### config.mk
export PLATFORM = asap7
export DESIGN_NAME = updown_mod_counter
export DESIGN_NICKNAME = d
export VERILOG_FILES = /design/src/rtl/updown_mod_counter.sv
export SDC_FILE = /design/constraint.sdc
export NUM_CORES = 1
export LEC_CHECK = 0
export ABC_AREA = 1
export BUFFER_PORTS_ARGS = -buffer_cell BUFx2_ASAP7_75t_R
export CAP_MARGIN = 20
export CORE_ASPECT_RATIO = 1.4
export CORE_MARGIN = 1.5
export CORE_UTILIZATION = 58
export CORNER = WC
export DETAILED_ROUTE_END_ITERATION = 12
export PLACE_DENSITY = 0.8
export SKIP_CTS_REPAIR_TIMING = 1
export SLEW_MARGIN = 10
export SYNTH_ARGS = -nofsm -noshare
export SYNTH_HDL_FRONTEND = slang
export SYNTH_SLANG_ARGS = --single-unit
### constraint.sdc
# times in ps, capacitances in fF
create_clock -name CLK -period 560 [get_ports CLK]
set_input_delay 28 -clock CLK [delete_from_list [all_inputs] [get_ports CLK]]
set_output_delay 28 -clock CLK [all_outputs]
set_load 10 [all_outputs]
### src/rtl/updown_mod_counter.sv
// One mod-(MAX+1) digit with up/down, clamped parallel load and wrap/saturate mode.
// BORROW/CARRY are combinational so a chained digit ticks on the same clock edge.
module updown_mod_counter #(
    parameter int unsigned WIDTH            = 4,
    parameter bit          SATURATE_DEFAULT = 1'b0
) (
    input  logic             CLK,
    input  logic             CLR,
    input  logic             CE,
    input  logic             TICK,
    input  logic             DIR,
    input  logic             LOAD,
    input  logic [WIDTH-1:0] LOAD_VALUE,
    input  logic [WIDTH-1:0] MAX,
    input  logic             SAT_SET,
    input  logic             SAT_IN,
    output logic [WIDTH-1:0] COUNT,
    output logic             BORROW,
    output logic             CARRY,
    output logic             AT_ZERO,
    output logic             AT_MAX,
    output logic             SAT_MODE
);

    logic [WIDTH-1:0] count_q, count_d;
    logic             use_max_q, use_max_d;
    logic             sat_q, sat_d;
    logic             wrap_en;

    // Reset value is the runtime MAX input, so instead of an asynchronous load
    // the digit presents MAX until the first clock edge captures it.
    assign COUNT    = use_max_q ? MAX : count_q;
    assign AT_ZERO  = (COUNT == '0);
    assign AT_MAX   = (COUNT == MAX);
    assign SAT_MODE = sat_q;

    assign wrap_en = ~CLR & CE & TICK & ~LOAD & ~sat_q;
    assign BORROW  = wrap_en & ~DIR & AT_ZERO;
    assign CARRY   = wrap_en & DIR & AT_MAX;

    always_comb begin
        count_d   = COUNT;
        use_max_d = 1'b0;
        sat_d     = sat_q;
        if (CE) begin
            if (SAT_SET) begin
                sat_d = SAT_IN;
            end
            if (LOAD) begin
                count_d = (LOAD_VALUE > MAX) ? MAX : LOAD_VALUE;
            end else if (TICK) begin
                if (COUNT > MAX) begin
                    count_d = MAX;
                end else if (DIR) begin
                    if (AT_MAX) begin
                        count_d = sat_q ? MAX : '0;
                    end else begin
                        count_d = COUNT + WIDTH'(1);
                    end
                end else begin
                    if (AT_ZERO) begin
                        count_d = sat_q ? '0 : MAX;
                    end else begin
                        count_d = COUNT - WIDTH'(1);
                    end
                end
            end
        end
    end

    always_ff @(posedge CLK or posedge CLR) begin
        if (CLR) begin
            count_q   <= '0;
            use_max_q <= 1'b1;
            sat_q     <= SATURATE_DEFAULT;
        end else begin
            count_q   <= count_d;
            use_max_q <= use_max_d;
            sat_q     <= sat_d;
        end
    end

endmodule

Word-level counts from Yosys, hierarchy flattened
Cells that the tools add are included.

storage, ports and cells
  output and inout port bits = 9
  register bits after elaboration = 6

operators by class
  muxes and demuxes = 11
  bitwise operators = 12
  equality and inequality tests = 1
  reduce and logical (&&, ||, !) cells = 2
  order comparisons = 2
  add/sub/neg operators = 2

operator list
  kind                                              count
  two-way mux 4 bit                                 11
  AND 1 bit                                         8
  > comparator 4 bit                                2
  adder 4 x 1 -> 4 bit, second input constant       1
  equality test 4 bit                               1
  logical NOT 4 bit                                 1
  NOT 1 bit                                         4
  subtractor 4 x 1 -> 4 bit, second input constant  1
  AND reduction 2 bit                               1

Depth between registers and ports, before layout
Gate-level depths: netlist of the first run.

  word-level depth = 8
  depth in mapped cells = 12
  depth with buffers taken out = 11

Least setup slack after synthesis of the first run
OpenSTA, ideal clock, no wires.

  kind = reg-to-reg
  start point = register use_max_q
  end point = register count_q[0]
  path buffers = 1
  path slack = 70.2 ps
  data arrival time = 452.2 ps
  stages on the path, launching flop included = 12
  data required time = 522.4 ps
  cells stage by stage = DFFASRHQNx1 > BUFx12f > AND2x4 > NOR2x2 > NOR2x2 > NAND2x2 > NOR2x2 > NAND2x1 > OAI21x1 > OAI21x1 > NAND2x1 > AOI21x1

between the ends
  word-level cells in the longest chain between the ends = 8

RTL lines
  item                    RTL line  RTL
  from (decl)             26        logic use_max_q, use_max_d;
  from (signal assigned)  78        use_max_q <= use_max_d;
  two-way mux 4 bit       32        assign COUNT = use_max_q ? MAX : count_q;
  via COUNT[0]            17        output logic [WIDTH-1:0] COUNT,
  logical NOT 4 bit       33        assign AT_ZERO = (COUNT == '0);
  via AT_ZERO             20        output logic AT_ZERO,
  two-way mux 4 bit       61        if (AT_ZERO) begin
  two-way mux 4 bit       54        end else if (DIR) begin
  two-way mux 4 bit       52        if (COUNT > MAX) begin
  two-way mux 4 bit       51        end else if (TICK) begin
  two-way mux 4 bit       49        if (LOAD) begin
  two-way mux 4 bit       45        if (CE) begin
  via count_d[0]          25        logic [WIDTH-1:0] count_q, count_d;
  to (signal assigned)    77        count_q <= count_d;
  to (decl)               25

The timed path passes the listed nets, and every way through them passes these cells.
A chain may end at the register's enable or synchronous reset.

Worst setup path in the final report of the first run
  start point = register use_max_q
  end point = output BORROW

between the ends
  word-level cells in the longest chain between the ends = 3

RTL lines
  item               RTL line  RTL
  two-way mux 4 bit  32
  logical NOT 4 bit  33
  AND 1 bit          38        assign BORROW = wrap_en & ~DIR & AT_ZERO;
  to (decl)          18        output logic BORROW,

Every way passes these cells.

==> metrics.md, run 1 <==
| Metric | Value |
|---|---|
| Rel. slew slack | 53.7% |
| Area of the die | 79.6 sq um |
| Crit path DAT | 491 ps |
| Width of the die | 7.98 um |
| Final weighted congestion in routability-driven placement | 0.562 |
| Fmax achieved | 1.93 GHz |
| Worst reg2reg setup slack | 64 ps |
| RSZ-0062 raised after global routing | no |
| Hold worst-path end | SAT_MODE |
| # DRC | 0 |
| Worst setup SP type | register |
| Post-Synthesis Cells | 171 |
| Hold WC Path Type | in -> reg |
| CP Max Fanout | 26 |
| Total chip power | 61.5 uW |
| Final worst setup slack | 41.4 ps |
| IO Pins | 25 |
| RR Endpoint | count_q[1] |
| Post-route cell area | 21.6 sq um |
| DP Wirelength | 326 um |
| Worst-margin pin slew | 148 ps |
| IO Port Bufs | 24 |
| Worst Path Required | 532 ps |
| Peak supply drop | 0.876 mV |
| Area leader, netlist | AOI21x1 |
| Filler cells | 214 |
| Final min period | 519 ps |
| CTS tree | built |
| H-tree depth | 1 |
| Final core occ | 64.4% |
| First-pass GRT wire length | 627 um |
| DRT Pass-1 Iters | 3 |
| Layout Skew | 3.25 ps |
| Post-synthesis sequential area ratio | 11.3% |
| Worst-case reg-to-reg path depth | 11 |
| Final Hold Viols | 0 |
| DP Worst Slack | 63.5 ps |
| Yosys reg bits | 6 |
| Mapped Area | 20.2 sq um |
| Root Buffer | BUFx2 |
| Clock sinks | 6 |
| Final WL | 373 um |
| Cell variety after synth | 32 |
| Share of cells above drive strength 1 | 35.4% |
| Number of DRC markers in iteration 0 | 22 |
| Initial core utilization | 60.1% |
| Clock Path Buffers | 2 |
| Lkg Pwr | 201 nW |
| WHS | 16.0 ps |
| Die Y-Extent | 9.97 um |
| Hold Path Depth | 3 |
| Syn_area_per_cell | 0.118 sq um |
| Status | finished clean |
| Power per Cell Area | 2850 nW/um^2 |
| Synth warn | 1 |
| Final #Nets | 210 |
| Routed length per instance | 1.54 um |
| Clock Latency Late Sink | 53 ps |
| Fin. max-slew vios | 0 |
| Reg2reg start | use_max_q |
| DR vias/cell | 5.98 |
| Placed inst area | 21.3 sq um |
| Placed cells | 238 |
| Crit Path Class | reg -> out |
| Total Routing Usage GR | 5.92% |
| Clock slew at reported path FFs | 18 ps |
| Crit path capture type | output port |
| Core Area | 33.5 sq um |
| FP Rows | 25 |
| Final Cycle Share | 92.6% |
| Max Cap Violations | 0 |
| Commonest non-fill, non-tap cell in the layout | BUFx2 |
| Largest net degree at the start of global routing | 27 |
| Gr ovfl total | 0 |
| Final Setup Violations | 0 |
| Final std cells w/o fill | 242 |
| Vias in the first global route | 1412 |
| Synth top area cells | AOI21x1 12%, DFFASRHQNx1 11%, NOR2x1 9.6% |
| Area Growth Syn to Fin | 7.16% |
| CTS Buf Count | 3 |
| Antenna Cells | 0 |
| Most frequent cells in the layout | 28 x BUFx2, 22 x NOR2x1, 20 x NAND2x1, 20 x AOI21x1, 14 x OAI21x1 |
| Post-route ant nets | 0 |
| Area share of the largest cell type after synthesis | 11.6% |
| TNS Setup | 0 ps |
| DR vias | 1446 |
| HP Start | SAT_SET |
## synthesized netlist by cell type, drive strengths merged
cell type   n
NOR2       29
OR3         1
BUF        13
AND4        1
NOR3        2
NAND2      23
TIEHI       1
OA21       10
AOI22       3
DFFASRHQN   6
OAI21      14
AO21        6
AND5        1
INV        18
AOI21      20
XOR2        1
OAI22       1
NAND3       6
TIELO       1
AND2       10
AND3        4
## kinds of logic (layout without fill, tap and decap cells)
kind of cell,count (synthesis),count (layout),synth area share [%]
AND/OR/NAND/NOR,77,77,40.3
AO/OA/AOI/OAI,54,54,30.3
buffers and inverters,31,47,16.8
flip-flops,6,6,11.3
other,2,7,0.434
XOR/XNOR,1,1,0.868
## layout make-up
class / count / area, sq um / area share [%]
Tap cell: 50 / 1.46 / 6.75
Inverter: 18 / 1.02 / 4.73
Tie cell: 7 / 0.306 / 1.42
Sequential cell: 6 / 2.27 / 10.5
Clock buffer: 3 / 0.219 / 1.01
Timing Repair Buffer: 26 / 1.91 / 8.85
Multi-Input combinational cell: 132 / 14.4 / 66.7
## worst max-delay path by stage
stage / startpoint / endpoint / cells past startpoint
after floorplan: use_max_q / count_q[0] / 11
after global placement: use_max_q / count_q[1] / 11
after detailed placement: use_max_q / count_q[1] / 11
after CTS: use_max_q / BORROW / 8
after global routing: use_max_q / BORROW / 8
final: use_max_q / BORROW / 8
## flip-flops by register name (all words and copies together), names as in the netlist
register and cells:
SAT_MODE 1, count_q 4, use_max_q 1
## worst max-delay path: stages, from the launching register on
cell,delay [ps]
DFFASRHQNx1,79
BUFx3,86
NOR2x1,56
NOR2x2,40
NOR2x2,35
NAND2x2,28
NOR2x2,28
AND3x1,29
BUFx2,54
## power breakdown
group | leakage, nW | total [mW] | internal, mW | switching [mW]
clock | 2.83 | 0.00763 | 0.00422 | 0.00341
combinational | 183 | 0.0417 | 0.0145 | 0.0270
sequential | 15.0 | 0.0121 | 0.00979 | 0.00233
## layer usage
| metal | GRT usage, % | up-vias | wire, um |
|---|---|---|---|
| M3 | 13.5 | 68 | 209 |
| M1 | - | 591 | - |
| M7 | 0 | - | 0 |
| M2 | 11.3 | 773 | 118 |
| M5 | 1.71 | 0 | 12 |
| M6 | 0 | 0 | 0 |
| M4 | 1.75 | 14 | 33 |
Power figures use the tool's default switching activity.
==> inputs of run 2 (changes only) <==
CORE_MARGIN = 1   (was 1.5)
==> run 2 against run 1 <==
  * Die area decreased by 21%
  * Count of clock-buffer cells in the layout unchanged
  * Cell count unchanged
  * Sequential power about the same
  * Clock skew decreased by 0.65 ps
==> metrics.md, run 2 (synthesized netlist as in run 1, its figures left out) <==
| Metric | Value |
|---|---|
| Hold WC Path Type | in -> reg (unchanged) |
| DRT M2 WL | 120 um (was 118 um) |
| Fin. max-slew vios | 0 (unchanged) |
| Post-route ant nets | 0 (unchanged) |
| Max Cap Violations | 0 (unchanged) |
| FP Rows | 25 (unchanged) |
| Final Hold Viols | 0 (unchanged) |
| Filler cells | 192 (was 214) |
| Area of the die | 62.6 sq um (was 79.6 sq um) |
| Post-route cell area | 21.6 sq um (about the same) |
| IO Pins | 25 (unchanged) |
| Commonest non-fill, non-tap cell in the layout | BUFx2 (unchanged) |
| Fmax achieved | 1.99 GHz (was 1.93 GHz) |
| Final #Nets | 210 (unchanged) |
| Final min period | 503 ps (was 519 ps) |
| DR vias | 1486 (was 1446) |
| Largest register by flop count | count_q (unchanged) |
| Core Area | 33.2 sq um (was 33.5 sq um) |
| # DRC | 0 (unchanged) |
| Rel. slew slack | 65.9% (was 53.7%) |
| Layout Skew | 2.60 ps (was 3.25 ps) |
| Worst-margin pin slew | 109 ps (was 148 ps) |
| Crit Path Class | reg -> out (unchanged) |
| M3 WL | 216 um (was 209 um) |
| Worst setup SP type | register (unchanged) |
| Number of DRC markers in iteration 0 | 34 (was 22) |
| DRT Pass-1 Iters | 3 (unchanged) |
| Clock sinks | 6 (unchanged) |
| Clock slew at reported path FFs | 18 ps (about the same) |
| M4 wire length | 29 um (was 33 um) |
| Width of the die | 6.98 um (was 7.98 um) |
| Total Routing Usage GR | 8.01% (was 5.92%) |
| Peak supply drop | 0.854 mV (was 0.876 mV) |
| Initial core utilization | 60.7% (was 60.1%) |
| IO Port Bufs | 24 (unchanged) |
| Most frequent cells in the layout | 28 x BUFx2, 22 x NOR2x1, 20 x NAND2x1, 20 x AOI21x1, 14 x OAI21x1 (unchanged) |
| DP Wirelength | 326 um (about the same) |
| Area Growth Syn to Fin | 7.31% (was 7.16%) |
| Clock Latency Late Sink | 53 ps (about the same) |
| Final Cycle Share | 89.9% (was 92.6%) |
| Die Y-Extent | 8.97 um (was 9.97 um) |
| Final weighted congestion in routability-driven placement | 0.545 (was 0.562) |
| Status | finished clean (unchanged) |
| Final worst setup slack | 56.5 ps (was 41.4 ps) |
| WHS | 14.7 ps (was 16.0 ps) |
| Root Buffer | BUFx2 (unchanged) |
| Crit path DAT | 476 ps (was 491 ps) |
| Clock Path Buffers | 2 (unchanged) |
| Max reg flops | 4 (unchanged) |
| Gr ovfl total | 0 (unchanged) |
| Reg2reg start | use_max_q (unchanged) |
| Placed inst area | 21.3 sq um (about the same) |
| Total chip power | 61.9 uW (was 61.5 uW) |
| Power per Cell Area | 2860 nW/um^2 (was 2850 nW/um^2) |
| Share of cells above drive strength 1 | 35.4% (unchanged) |
| Worst Path Required | 532 ps (about the same) |
| RSZ-0062 raised after global routing | no (unchanged) |
| Antenna Cells | 0 (unchanged) |
| DP Worst Slack | 91.3 ps (was 63.5 ps) |
| Crit path capture type | output port (unchanged) |
| Final Setup Violations | 0 (unchanged) |
| CTS Buf Count | 3 (unchanged) |
| Largest net degree at the start of global routing | 27 (unchanged) |
| TNS Setup | 0 ps (unchanged) |
| Final WL | 384 um (was 373 um) |
| H-tree depth | 1 (unchanged) |
| Routed length per instance | 1.59 um (was 1.54 um) |
| CP Max Fanout | 26 (unchanged) |
| DR vias/cell | 6.14 (was 5.98) |
| CP Launch Point | use_max_q (unchanged) |
| Vias in the first global route | 1498 (was 1412) |
| Lkg Pwr | 201 nW (about the same) |
| HP Start | SAT_SET (unchanged) |
| CTS tree | built (unchanged) |
| First-pass GRT wire length | 646 um (was 627 um) |
## run 2: changes by cell type in the layout (fill, tap and decap cells not counted)
cell and change:
BUFx5 +1, BUFx3 -1
## run 2: power breakdown
group	switching, mW	internal [mW]	leakage (nW)
registers	0.00246	0.00979	15.0
logic	0.0272	0.0146	184
clock network	0.00345	0.00422	2.83
total	0.0331	0.0286	201
## run 2: area by class of cell
type | instances | area, sq um | share of cell area, %
multi-input cells | 132 | 14.4 | 66.6
flip-flops and latches | 6 | 2.27 | 10.5
repair buffers | 26 | 1.94 | 8.97
well taps | 50 | 1.46 | 6.74
inverters | 18 | 1.02 | 4.72
tie cells | 7 | 0.306 | 1.42
clock buffers | 3 | 0.219 | 1.01
## run 2: metrics by stage
step                cells  util (%)
CTS                   241      65.0
global route          242      65.2
detailed placement    238      64.3
global placement      238      64.3
floorplan             176         -
finish                242      65.2
## run 2: final timing paths
kind	end	slack, ps	cells after the start
worst max-delay path	BORROW	57	8
min in group asynchronous	count_q[1]	20	3
worst min-delay path	SAT_MODE	15	3
worst max register to register	count_q[1]	88	11
worst min register to register	count_q[0]	170	4
max in group asynchronous	use_max_q	481	3
## run 2: layer usage
metal	up-vias	global-route usage, %	share of wire (%)
M1	589	-	-
M2	802	15.3	31
M3	78	18.4	56
M4	17	1.59	7.6
M5	0	3.01	4.4
M6	0	0	0
M7	-	0	0
## run 2: critical path, stage by stage (launching register included)
cell	delay [ps]
DFFASRHQNx1	84
BUFx5	70
NAND2x1	35
OA21x2	58
INVx4	27
NAND2x2	28
NOR2x2	28
AND3x1	30
BUFx2	54
==> inputs of run 3 (changes only) <==
CORE_UTILIZATION = 52   (was 58)
PLACE_DENSITY = 0.75   (was 0.8)
REMOVE_ABC_BUFFERS = 1   (was unset)
clock period = 410 ps   (was 560 ps; I/O delays follow)
==> run 3 against run 2 <==
  * Clock skew down 0.21 ps
  * Sequential power increased by 21%
  * Total power grew 58%
  * Global-route usage increased by 0.21 points
  * Non-clock buffer count rose by 39
  * Combinational power is 73% higher
  * Critical endpoint is now AT_ZERO
  * Largest cell class unchanged
  * Setup slack got worse by 100 ps
  * Register-to-register slack got worse by 130 ps
  * Clock power increased by 32%
  * Core utilization up 5.6 points
  * The run now ends with setup timing unresolved
==> metrics.md, run 3 (synthesized netlist as in run 1, its figures left out) <==
| Metric | Value |
|---|---|
| Largest net degree at the start of global routing | 19 (was 27) |
| H-tree depth | 1 (unchanged) |
| Antenna Cells | 0 (unchanged) |
| Peak supply drop | 1.36 mV (was 0.854 mV) |
| Final weighted congestion in routability-driven placement | 0.557 (was 0.545) |
| Worst setup SP type | register (unchanged) |
| TNS Setup | -321 ps (was 0 ps) |
| DRT M2 WL | 127 um (was 120 um) |
| Core Area | 36.4 sq um (was 33.2 sq um) |
| DP Wirelength | 374 um (was 326 um) |
| Failing checks | setup timing |
| Width of the die | 7.26 um (was 6.98 um) |
| Final Hold Viols | 0 (unchanged) |
| DR vias | 1706 (was 1486) |
| Vias in the first global route | 1625 (was 1498) |
| Clock Path Buffers | 2 (unchanged) |
| Final WL | 449 um (was 384 um) |
| CTS tree | built (unchanged) |
| Crit Path Class | reg -> out (unchanged) |
| Area of the die | 68.0 sq um (was 62.6 sq um) |
| Top Layer Used | M5 (unchanged) |
| Crit path DAT | 435 ps (was 476 ps) |
| Final #Nets | 249 (was 210) |
| Rel. slew slack | 71.4% (was 65.9%) |
| M3 WL | 273 um (was 216 um) |
| WHS | 6.21 ps (was 14.7 ps) |
| Commonest non-fill, non-tap cell in the layout | BUFx2 (unchanged) |
| Initial core utilization | 55.4% (was 60.7%) |
| DR vias/cell | 6.03 (was 6.14) |
| Root Buffer | BUFx2 (unchanged) |
| Worst-margin pin slew | 91.6 ps (was 109 ps) |
| Max Cap Violations | 0 (unchanged) |
| Total chip power | 97.9 uW (was 61.9 uW) |
| Status | finished, violations left (was finished clean) |
| Clock sinks | 6 (unchanged) |
| Most frequent cells in the layout | 47 x BUFx2, 22 x NOR2x1, 20 x AOI21x1, 19 x NAND2x1, 14 x OAI21x1 (was 28 x BUFx2, 22 x NOR2x1, 20 x NAND2x1, 20 x AOI21x1, 14 x OAI21x1) |
| Crit path capture type | output port (unchanged) |
| Area Growth Syn to Fin | 27.9% (was 7.31%) |
| First-pass GRT wire length | 713 um (was 646 um) |
| Largest register by flop count | count_q (unchanged) |
| Number of DRC markers in iteration 0 | 36 (was 34) |
| Clock slew at reported path FFs | 18 ps (about the same) |
| M4 wire length | 34 um (was 29 um) |
| Fin. max-slew vios | 0 (unchanged) |
| Final worst setup slack | -45.7 ps (was 56.5 ps) |
| IO Port Bufs | 24 (unchanged) |
| DRT Pass-1 Iters | 2 (was 3) |
| Layout Skew | 2.38 ps (was 2.60 ps) |
| # DRC | 0 (unchanged) |
| Final Cycle Share | 111% |
| Fmax achieved | 2.19 GHz |
| Final min period | 456 ps |
| RSZ-0062 raised after global routing | yes (was no) |
| Clock Latency Late Sink | 52 ps (was 53 ps) |
| CP Max Fanout | 5 (was 26) |
| Share of cells above drive strength 1 | 46.8% (was 35.4%) |
| Lkg Pwr | 289 nW (was 201 nW) |
| Routed length per instance | 1.59 um (about the same) |
| Total Routing Usage GR | 8.22% (was 8.01%) |
| Final Setup Violations | 9 (was 0) |
| Hold WC Path Type | in -> async (was in -> reg) |
| Worst Path Required | 390 ps (was 532 ps) |
| Max reg flops | 4 (unchanged) |
| FP Rows | 26 (was 25) |
| Post-route ant nets | 0 (unchanged) |
| CTS Buf Count | 3 (unchanged) |
| IO Pins | 25 (unchanged) |
| Die Y-Extent | 9.36 um (was 8.97 um) |
| Gr ovfl total | 0 (unchanged) |
| Power per Cell Area | 3800 nW/um^2 (was 2860 nW/um^2) |
| Filler cells | 214 (was 192) |
[run 3: cell types whose count changed in the layout (fill, tap and decap cells not counted), moves of 2 or more]
cell    before  now
BUFx2       28   47
BUFx6f       0   11
BUFx3        0    7
BUFx4f       0    2
[run 3: area by class of cell]
| type | instances | area, sq um | area share (%) |
|---|---|---|---|
| multi-input combinational | 132 | 14.5 | 56.3 |
| timing repair buffer | 65 | 5.92 | 23.0 |
| clock buffer | 3 | 0.219 | 0.848 |
| tap | 52 | 1.52 | 5.88 |
| tie | 7 | 0.306 | 1.19 |
| inverter | 18 | 1.02 | 3.96 |
| sequential | 6 | 2.27 | 8.82 |
[run 3: per-layer routing]
layer	vias up	track usage (%)
M1	667	-
M2	919	15.0
M3	105	20.2
M4	15	1.27
M5	0	2.19
M6	0	0
M7	-	0
[run 3: worst paths after layout]
| path | startpoint | to | slack [ps] | cells after the start |
|---|---|---|---|---|
| max reg2reg | use_max_q | count_q[3] | -45 | 11 |
| max | use_max_q | AT_ZERO | -46 | 8 |
| min | CLR | count_q[1] | 6 | 3 |
| min reg2reg | SAT_MODE | SAT_MODE | 137 | 2 |
| max in group asynchronous | CLR | use_max_q | 366 | 3 |
| min in group CLK | SAT_SET | SAT_MODE | 8 | 3 |
[run 3: stage by stage]
step                      area [sq um]  instances  setup slack [ps]  utilization (%)
after floorplan                   18.0        163              -271                -
after global placement            23.8        270             -31.9             65.3
after detailed placement          23.8        270             -39.3             65.3
after CTS                         24.0        273             -67.6             65.9
after global routing              25.8        283             -57.3             70.8
final                             25.8        283             -45.7             70.8
[run 3: power breakdown]
| group | internal [mW] | switching (mW) |
|---|---|---|
| registers | 0.0134 | 0.00156 |
| clock network | 0.00575 | 0.00436 |
| logic | 0.0301 | 0.0424 |
| total | 0.0492 | 0.0484 |
[run 3: critical path: stages (launching register included)]
cell and delay [ps]:
DFFASRHQNx1 112, BUFx3 51, AND2x4 34, NOR2x2 30
NOR2x2 30, NAND2x2 24, NOR2x2 28, BUFx2 36
BUFx6f 34
